### src/rtl/reset_sequencer.sv
// reset_sequencer: multi-output reset generator.
// The async board reset is synchronised on release. All outputs are held asserted for
// HOLD_CYCLES, then released one at a time, lowest index first, STAGGER_CYCLES apart.
// Optional feature macro: RSTSEQ_SOFT_RST_EN. When it is defined, soft_rst_req re-runs
// the sequence without a board reset. When it is not defined, soft_rst_req is ignored.

module reset_sequencer #(
   parameter int NUM_OUT        = 4,
   parameter int SYNC_STAGES    = 2,
   parameter int HOLD_CYCLES    = 16,
   parameter int STAGGER_CYCLES = 4
) (
   input  logic               clk,
   input  logic               arst,
   input  logic               soft_rst_req,
   output logic [NUM_OUT-1:0] rst_out,
   output logic               rst_done
);

   localparam int CNT_MAX = (HOLD_CYCLES > STAGGER_CYCLES) ? HOLD_CYCLES : STAGGER_CYCLES;
   localparam int CNT_W   = $clog2(CNT_MAX + 1);
   localparam int IDX_W   = $clog2(NUM_OUT + 1);

   localparam logic [CNT_W-1:0] HOLD_LAST  = CNT_W'(HOLD_CYCLES - 1);
   localparam logic [CNT_W-1:0] STAG_LAST  = CNT_W'(STAGGER_CYCLES - 1);
   // Index of the output released just before the final one; only meaningful for NUM_OUT > 1.
   localparam logic [IDX_W-1:0] LAST_IDX   = IDX_W'((NUM_OUT > 1) ? NUM_OUT - 2 : 0);

   // Elaboration-time parameter range checks.
   if (NUM_OUT < 1) begin : g_bad_num_out
      $error("reset_sequencer: NUM_OUT must be >= 1");
   end
   if (SYNC_STAGES < 2) begin : g_bad_sync_stages
      $error("reset_sequencer: SYNC_STAGES must be >= 2");
   end
   if (HOLD_CYCLES < 1) begin : g_bad_hold_cycles
      $error("reset_sequencer: HOLD_CYCLES must be >= 1");
   end
   if (STAGGER_CYCLES < 1) begin : g_bad_stagger_cycles
      $error("reset_sequencer: STAGGER_CYCLES must be >= 1");
   end

   typedef enum logic [1:0] {
      ST_HOLD    = 2'd0,
      ST_RELEASE = 2'd1,
      ST_DONE    = 2'd2
   } state_t;

   // ------------------------------------------------------------------
   // Release synchroniser: set asynchronously by arst, and shifts in 0s once arst is low.
   // ------------------------------------------------------------------
   (* ASYNC_REG = "TRUE" *) logic [SYNC_STAGES-1:0] sync_q;
   logic [SYNC_STAGES-1:0] sync_d;
   logic                   arst_sync;

   // Shift a 0 into stage 0 and move the chain up by one stage.
   always_comb begin
      sync_d = {sync_q[SYNC_STAGES-2:0], 1'b0};
   end

   // Synchroniser flops. arst sets them immediately, so even a sub-cycle pulse restarts the chain.
   // NOTE: registers take non-blocking (<=) assignments so every flop samples pre-edge values.
   always_ff @(posedge clk or posedge arst) begin
      if (arst) begin
         sync_q <= '1;
      end else begin
         sync_q <= sync_d;
      end
   end

   assign arst_sync = sync_q[SYNC_STAGES-1];

   // ------------------------------------------------------------------
   // Soft reset request (already synchronous to clk, so it needs no synchroniser).
   // ------------------------------------------------------------------
   logic soft_req;

`ifdef RSTSEQ_SOFT_RST_EN
   assign soft_req = soft_rst_req;
`else
   logic soft_unused;
   assign soft_unused = soft_rst_req;
   assign soft_req    = 1'b0;
`endif

   // ------------------------------------------------------------------
   // Sequencing FSM with registered outputs.
   // ------------------------------------------------------------------
   state_t             state_q,    state_d;
   logic [CNT_W-1:0]   cnt_q,      cnt_d;
   logic [IDX_W-1:0]   idx_q,      idx_d;
   logic [NUM_OUT-1:0] rst_out_q,  rst_out_d;
   logic               rst_done_q, rst_done_d;

   // Next-state logic: hold count, staggered releases and the soft restart.
   // NOTE: every _d signal gets its hold value first, so no path can infer a latch.
   always_comb begin
      state_d    = state_q;
      cnt_d      = cnt_q;
      idx_d      = idx_q;
      rst_out_d  = rst_out_q;
      rst_done_d = rst_done_q;

      if (soft_req) begin
         // A soft request takes priority over any release due on the same edge.
         state_d    = ST_HOLD;
         cnt_d      = '0;
         idx_d      = '0;
         rst_out_d  = '1;
         rst_done_d = 1'b0;
      end else begin
         case (state_q)
            ST_HOLD: begin
               if (arst_sync) begin
                  cnt_d = '0;
               end else if (cnt_q == HOLD_LAST) begin
                  rst_out_d[0] = 1'b0;
                  idx_d        = '0;
                  cnt_d        = '0;
                  state_d      = (NUM_OUT == 1) ? ST_DONE : ST_RELEASE;
               end else begin
                  cnt_d = cnt_q + CNT_W'(1);
               end
            end

            ST_RELEASE: begin
               if (cnt_q == STAG_LAST) begin
                  cnt_d = '0;
                  idx_d = idx_q + IDX_W'(1);
                  // Release the output that follows the most recently released one.
                  for (int i = 1; i < NUM_OUT; i++) begin
                     if (idx_q == IDX_W'(i - 1)) begin
                        rst_out_d[i] = 1'b0;
                     end
                  end
                  if (idx_q == LAST_IDX) begin
                     state_d = ST_DONE;
                  end
               end else begin
                  cnt_d = cnt_q + CNT_W'(1);
               end
            end

            ST_DONE: begin
               rst_done_d = 1'b1;
            end

            default: begin
               state_d    = ST_HOLD;
               cnt_d      = '0;
               idx_d      = '0;
               rst_out_d  = '1;
               rst_done_d = 1'b0;
            end
         endcase
      end
   end

   // State and output registers. arst forces all outputs asserted and restarts from HOLD.
   always_ff @(posedge clk or posedge arst) begin
      if (arst) begin
         state_q    <= ST_HOLD;
         cnt_q      <= '0;
         idx_q      <= '0;
         rst_out_q  <= '1;
         rst_done_q <= 1'b0;
      end else begin
         state_q    <= state_d;
         cnt_q      <= cnt_d;
         idx_q      <= idx_d;
         rst_out_q  <= rst_out_d;
         rst_done_q <= rst_done_d;
      end
   end

   assign rst_out  = rst_out_q;
   assign rst_done = rst_done_q;

endmodule

### config.mk
export PLATFORM = ihp-sg13g2
export DESIGN_NAME = reset_sequencer
export DESIGN_NICKNAME = d
export VERILOG_FILES = /design/src/rtl/reset_sequencer.sv
export SDC_FILE = /design/constraint.sdc
export NUM_CORES = 1
export LEC_CHECK = 0
export BUFFER_PORTS_ARGS = -buffer_cell sg13g2_buf_4
export CAP_MARGIN = 10
export CORE_AREA = 22 22 85 88
export DETAILED_ROUTE_END_ITERATION = 6
export DIE_AREA = 0 0 107 110
export GPL_ROUTABILITY_DRIVEN = 0
export SYNTH_ARGS = -nofsm -noshare
export SYNTH_HDL_FRONTEND = slang
export SYNTH_SLANG_ARGS = --single-unit
### constraint.sdc
create_clock -name clk -period 1.77 [get_ports clk]
set_input_delay 0.0885 -clock clk [delete_from_list [all_inputs] [get_ports clk]]
set_output_delay 0.0885 -clock clk [all_outputs]
set_load 0.02 [all_outputs]
## Word level (Yosys, flattened, before mapping)

Cells that the tools add are included.

- Register bits: 17
- Bits of input ports: 3
- Output and inout bits: 5
- Word-level logic and storage cells: 59

- Add/subtract/negate cells: 2
- Equality and inequality tests: 12
- Multiplexer cells: 22
- Bitwise logic cells: 3
- Reduce and logical (&&, ||, !) cells: 11

Operator list:

| cell | count |
|---|---|
| 2-to-1 mux 5 bit | 3 |
| case mux 5 bit (3 select lines) | 1 |
| 2-to-1 mux 3 bit | 4 |
| inequality test 2 bit, second input constant | 6 |
| AND reduction 3 bit | 4 |
| case mux 3 bit (3 select lines) | 1 |
| 2-to-1 mux 2 bit | 4 |
| case mux 2 bit (3 select lines) | 1 |
| case mux 3 bit (2 select lines) | 1 |
| OR reduction 2 bit | 3 |
| adder 5 x 1 -> 5 bit, second input constant | 1 |
| == test 5 x 2 -> 1 bit, second input constant | 1 |
| == test 5 x 4 -> 1 bit, second input constant | 1 |
| 2-to-1 mux 1 bit | 5 |
| AND reduction 5 bit | 1 |
| case mux 1 bit (2 select lines) | 2 |
| AND reduction 4 bit | 1 |
| adder 3 x 1 -> 3 bit, second input constant | 1 |
| == test 3 x 1 -> 1 bit, second input constant | 1 |
| == test 3 x 2 -> 1 bit, second input constant | 1 |
| zero test 3 bit | 1 |
| NOT 1 bit | 3 |
| == test 2 x 1 -> 1 bit, second input constant | 1 |
| == test 2 bit, second input constant | 1 |
| zero test 2 bit | 1 |

## Depth between registers and ports, before layout

Gate-level depths: netlist (run 1).

- Word-level depth: 4
- Depth in mapped cells: 5
- Depth with buffers taken out: 4

## Worst setup path after synthesis (run 1)

No wires, ideal clock.

- Path type: register to register
- Start point: register cnt_q[2]
- End point: register rst_out_q[2], in the netlist rst_out[2]
- Setup time: 129 ps
- Data arrival time: 731 ps
- Required time: 1641 ps
- Path slack: 910 ps
- Cell stages (with the launch flop): 5
- Path buffers: 0
- Clock period less this slack: 860 ps
- Cells stage by stage: dfrbpq_1 nand3b_1 nor3_2 nand4_1 a22oi_1

- Cells in the longest elaborated chain, start to end: 3

Ends and longest elaborated chain:

| item | RTL line | source |
|---|---|---|
| start: declaration | 90 | `logic [CNT_W-1:0] cnt_q, cnt_d;` |
| start signal: assignment | 169 | `cnt_q <= cnt_d;` |
| == test 5 x 2 -> 1 bit | 127 | `if (cnt_q == STAG_LAST) begin` |
| inequality test 2 bit (no line) | - |  |
| AND reduction 3 bit (no line) | - |  |
| end signal: assignment | 171 | `rst_out_q <= rst_out_d;` |
| end: declaration | 92 | `logic [NUM_OUT-1:0] rst_out_q, rst_out_d;` |

No other way between the ends.
A chain may end at the register's enable or synchronous reset.

## Worst setup path after layout (run 1)

- Start point: register state_q[1]
- End point: register cnt_q[2]

- Cells in the longest elaborated chain, start to end: 2
- Elaborated cells on any way between the ends: 4
- Those cells by class: 2 x eq/ne; 1 x mux; 1 x reduce/logical

Ends and longest elaborated chain:

| item | RTL line | source |
|---|---|---|
| start: declaration | 89 | `state_t state_q, state_d;` |
| start signal: assignment | 168 | `state_q <= state_d;` |
| == test 2 bit (tied with other cells) | 112 | `case (state_q)` |
| case mux 5 bit (3 select lines) | 112 |  |

Several ways; a longest one is shown, not always the timed one.

==> results of run 1 <==
[power breakdown]
group | switching (mW) | total [mW] | internal (mW)
clock network | 0.0871 | 0.148 | 0.0611
registers | 0.00545 | 0.528 | 0.522
logic | 0.0110 | 0.0205 | 0.00946
[sequential cells by signal, indices dropped and copies added, names as in the netlist]
| register | cells |
|---|---|
| state_q | 2 |
| sync_q | 2 |
| rst_out | 4 |
| cnt_q | 5 |
| idx_q | 3 |
| rst_done | 1 |
[worst paths after layout]
kind,from,endpoint,slack (ps),cells after the start
setup / recovery,state_q[1],cnt_q[2],790,6
hold / removal,arst,rst_done,110,2
setup reg to reg,state_q[1],cnt_q[2],790,6
hold reg to reg,sync_q[0],sync_q[1],200,0
max in group asynchronous,arst,rst_out[1],1370,3
min in group clk,sync_q[0],sync_q[1],200,0
[cell usage after synthesis]
| cell type | number |
|---|---|
| a21oi_1 | 5 |
| or2_1 | 1 |
| inv_1 | 10 |
| nand3_1 | 7 |
| dfrbpq_1 | 17 |
| nor2_1 | 6 |
| nor3_2 | 1 |
| a22oi_1 | 4 |
| nand3b_1 | 4 |
| nand2b_1 | 2 |
| nor4_2 | 1 |
| nor4_1 | 1 |
| a21o_1 | 3 |
| buf_2 | 2 |
| mux2_2 | 1 |
| nor2b_1 | 2 |
| or2_2 | 1 |
| o21ai_1 | 9 |
| and3_1 | 2 |
| nand2_1 | 6 |
| and4_2 | 1 |
| xor2_1 | 1 |
| nand4_1 | 3 |
| tiehi | 1 |
| or3_1 | 1 |
| buf_1 | 1 |
| and2_1 | 1 |
[cell usage in the layout, fill, tap and decap left out]
cell / count
a22oi_1: 4
dfrbpq_1: 17
nor3_2: 1
or3_1: 1
or2_2: 1
inv_1: 13
nand3b_1: 4
and3_1: 2
nor2_1: 6
nand2b_1: 2
and4_2: 1
mux2_2: 1
nor4_1: 1
buf_4: 6
a21o_1: 3
nor4_2: 1
buf_2: 5
tiehi: 1
or2_1: 1
nor2b_1: 2
o21ai_1: 9
and2_1: 1
buf_1: 6
nand3_1: 7
xor2_1: 1
nand4_1: 3
nand2_1: 6
a21oi_1: 5
[cells by family after synthesis]
group                  after synthesis
AND/OR/NAND/NOR                     40
AO/OA/AOI/OAI                       21
flip-flops                          17
buffers and inverters               13
XOR/XNOR                             1
multiplexers                         1
other                                1
[metal layers]
metal   part of all wire [%]  GRT usage [%]
Metal3                    47           5.13
Metal5                     0              0
Metal4                   1.2              0
Metal2                    52           7.48
[worst max-delay path, stage by stage, from the launching register on]
cell and delay [ps]:
dfrbpq_1 220, buf_1 140, buf_1 150, nor2_1 60, mux2_2 130, a22oi_1 90
o21ai_1 70
[final cells by class]
cell class | count | area, µm²
Fill cell | 246 | 2310
Sequential cell | 17 | 833
Multi-Input combinational cell | 63 | 646
Timing Repair Buffer | 12 | 131
Inverter | 10 | 54.4
Clock buffer | 5 | 45.4
Clock inverter | 3 | 16.3
Tie cell | 1 | 7.26
[stage by stage]
| step | util [%] | setup WS, ps | std cells |
|---|---|---|---|
| final | 42.9 | 786 | 111 |
| after global routing | 42.9 | 699 | 111 |
| after CTS | 42.9 | 778 | 111 |
| after detailed placement | 41.4 | 804 | 103 |
| after global placement | 41.4 | 799 | 103 |
| after floorplan | - | 910 | 94 |
==> run metrics, run 1 <==
VDD IR max about 2.1 mV; Max Clk Rate 1020 MHz; clock transition at the registers of the reported paths roughly 50 ps; Antenna diodes 0; max-fanout violation count 0; Synth area leader dfrbpq_1; postcts setup bufs 0; largest net degree at the start of global routing 9; power consumption approximately 700 µW; Setup Skew ~3 ps; Simple-Gate Fraction of Synth Area between 20 and 30%; slew at the pin closest to its max-slew limit around 270 ps; Post-Syn Area roughly 0.0016 mm²; wire length on Metal2 1180 µm; DRC viols 0; Compound-Gate Fraction of Synth Area 13.3%; setup TNS 0 ps; Max FO, Critical Path 6; final hold violations 0; status finished clean; CTS buffer count 5; largest family of logic cells by synthesized area simple AND/OR/NAND/NOR gates; Synth Area per Inst about 17 µm²; vias in the first global route ~690; Synth cell types 27; CTS max path bufs 2; endpoint class of the critical path flop; first-pass GRT wire length between 3000 and 4000 µm; share of cells above drive strength 1 approximately 14%; post-cts gate resize count 0; clock insertion delay at the later pin of the skew report 190 ps; Post-Synthesis Cells between 90 and 100; Post-Layout Inst Area about 0.0017 mm²; Final HPWL DP 1680 µm; total iterations of the first detailed-routing run 4; Final Max Tran Viols 0; Rows 17; hold-fix buffer count after cts 0; CTS tree done; depth of the CTS H-tree 2; post-route minimum period between 900 and 1000 ps; sequential-to-total area share from yosys stat 53.2%; Routed WL roughly 2300 µm; XOR/XNOR Fraction of Synth Area less than 1%; Crit Path Class flop to flop; WHS approximately 110 ps; Starting Density just under 40%; Hold Path Class input pin to async pin; max-cap violations 0; Required @ worst endpoint 1840 ps; syn nets a little under 100; Placed Area 0.00167 mm²; port bufs 6; initial drt markers 58; via count 685; # setup viols final 0; ANT nets after route 0; final critical-path share of the clock period 55.6%; DIE AREA approximately 0.012 mm²; Yosys Warn Count 1; post-synthesis mux area share 1.27%; Post-layout nets 113; CP Launch Type flop; Global Route Usage Sum under 10%; post-DR wirelength/cell between 20 and 25 µm; Overflow after GRT 0; arrival time worst endpoint 1060 ps; area grow syn2layout 10.7%; Synth area leaders dfrbpq_1 53%, o21ai_1 5.2%, nand3_1 4.1%, inv_1 3.5%, nand3b_1 3.2%; Detail Route Metal4 WL between 20 and 30 µm; io pins 8; Leakage roughly 150 nW; FF+latch count, synth 17; Clock Sinks 17; Pwr Density about 400 mW/mm²; top-area cell type share of the netlist area a little over half; RSZ-0062 raised after global routing false; max_slew headroom roughly 89%; Vert. Die Dim around 110 µm; core area between 0.004 and 0.005 mm²; Metal3 Routed Length between 1000 and 1500 µm; num tapcells 0; initial antenna violation count 0; post-DR vias/cell 6.17; Root Driver buf_2; Die W approximately 110 µm
(Power assumes the default switching activity.)
==> run 2: changes to the inputs <==
==> constraint.sdc (replaced) <==
create_clock -name clk -period 1 [get_ports clk]
set_input_delay 0.05 -clock clk [delete_from_list [all_inputs] [get_ports clk]]
set_output_delay 0.05 -clock clk [all_outputs]
set_load 0.02 [all_outputs]
==> run 2 against run 1 <==
Net effect:
- total power is 79% higher
- sequential power is 77% higher
- non-clock buffer count is 9 higher
- global-route usage is 0.16 points higher
- highest routed layer unchanged
- routed wire length is 11% higher
==> run metrics, run 2 (synthesized netlist as in run 1, its figures left out) <==
RSZ-0062 raised after global routing true; Biggest register cnt_q; hold-fix buffer count after cts 0; io pins 8; Pwr Density between 600 and 700 mW/mm²; CP Launch Type flop; Leakage 145 nW; Setup Skew a little under 8 ps; # setup viols final 0; final critical-path share of the clock period between 90 and 100%; depth of the CTS H-tree 2; Root Driver buf_2; via count 716; Vert. Die Dim 110 µm; clock insertion delay at the later pin of the skew report ~190 ps; CP Cell Sequence nand3b_1 -> buf_1 -> nor4_2 -> nand2_1 -> o21ai_1; CTS buffer count 5; total iterations of the first detailed-routing run 4; setup TNS 0 ps; Final Max Tran Viols 0; Max FO, Critical Path 4; core area 0.00404 mm²; initial drt markers 56; clock transition at the registers of the reported paths about 60 ps; CTS max path bufs 2; Antenna diodes 0; Starting Density approximately 39%; Crit path largest cell delay 220 ps; CTS tree done; DIE AREA approximately 0.012 mm²; Post-layout nets about 120; Crit Path Class flop to flop; max-fanout violation count 0; max reg flops 5; CP max-delay cell dfrbpq_2; share of cells above drive strength 1 19.2%; status finished clean; Placed Area ~0.0017 mm²; max_slew headroom between 80% and 90%; final hold violations 0; VDD IR max 3.87 mV; max-cap violations 0; port bufs 6; final core utilization approximately 45%; Max Clk Rate 1010 MHz; Routed WL approximately 2500 µm; Rows 17; Post-Layout Inst Area between 0.0015 and 0.002 mm²; ANT nets after route 0; CP Buf/Inv Count 1; endpoint class of the critical path flop; arrival time worst endpoint 1050 ps; num tapcells 0; post-DR wirelength/cell around 21 µm; Global Route Usage Sum roughly 3.3%; Die W 107 µm; Hold Path Class input pin to async pin; Top delay family on crit path simple AND/OR/NAND/NOR gates; largest net degree at the start of global routing 9; post-DR vias/cell between 5 and 6; Required @ worst endpoint about 1100 ps; post-route minimum period 991 ps; most frequent cells in the layout 14 x dfrbpq_1, 13 x inv_1, 11 x buf_1; Final HPWL DP 1770 µm; first-pass GRT wire length about 4000 µm; initial antenna violation count 0; commonest non-fill, non-tap cell in the layout dfrbpq_1; area grow syn2layout 16.0%; vias in the first global route about 730; power consumption 1.25 mW; slew at the pin closest to its max-slew limit roughly 280 ps; Overflow after GRT 0; DRC viols 0; WHS between 150 and 200 ps; Clock Sinks 17
run 2: final timing paths:
check                           startpoint         end  slack, ps  cells after the start
worst min register to register   sync_q[0]   sync_q[1]        190                      0
worst max register to register    cnt_q[1]  rst_out[3]          9                      5
min in group clk                 sync_q[0]   sync_q[1]        190                      0
worst min-delay path                  arst    cnt_q[1]        180                      2
worst max-delay path              cnt_q[1]  rst_out[3]          9                      5
max in group asynchronous             arst    idx_q[2]        600                      3
run 2: stage by stage:
stage | std cells | setup WS [ps]
global placement | 105 | 69.2
CTS | 113 | 15.0
global route | 120 | -62.1
detailed placement | 105 | 43.5
finish | 120 | 8.95
floorplan | 94 | 140
run 2: metal layers:
| metal | vias up | routed length (µm) | share of wire (%) | track usage (%) |
|---|---|---|---|---|
| Metal1 | 389 | - | - | - |
| Metal2 | 313 | 1390 | 55 | 7.56 |
| Metal3 | 14 | 1110 | 44 | 5.64 |
| Metal4 | 0 | 37 | 1.5 | 0 |
| Metal5 | - | 0 | 0 | 0 |
run 2: final cells by class:
class                      instances  area [µm²]
clock buffer                       5        45.4
clock inverter                     3        16.3
fill                             250        2220
inverter                          10        54.4
multi-input combinational         63         646
sequential                        17         838
tie                                1        7.26
timing repair buffer              21         209
run 2: what timing repair did:
action                     in CTS  in global routing
setup endpoints to repair       0                  6
setup buffers                   0                  7
resized for setup               0                  4
run 2: report_power, final:
part           switching (mW)  internal (mW)
Clock                   0.157          0.108
Combinational          0.0276         0.0228
Sequential            0.00521          0.927
Total                   0.189           1.06
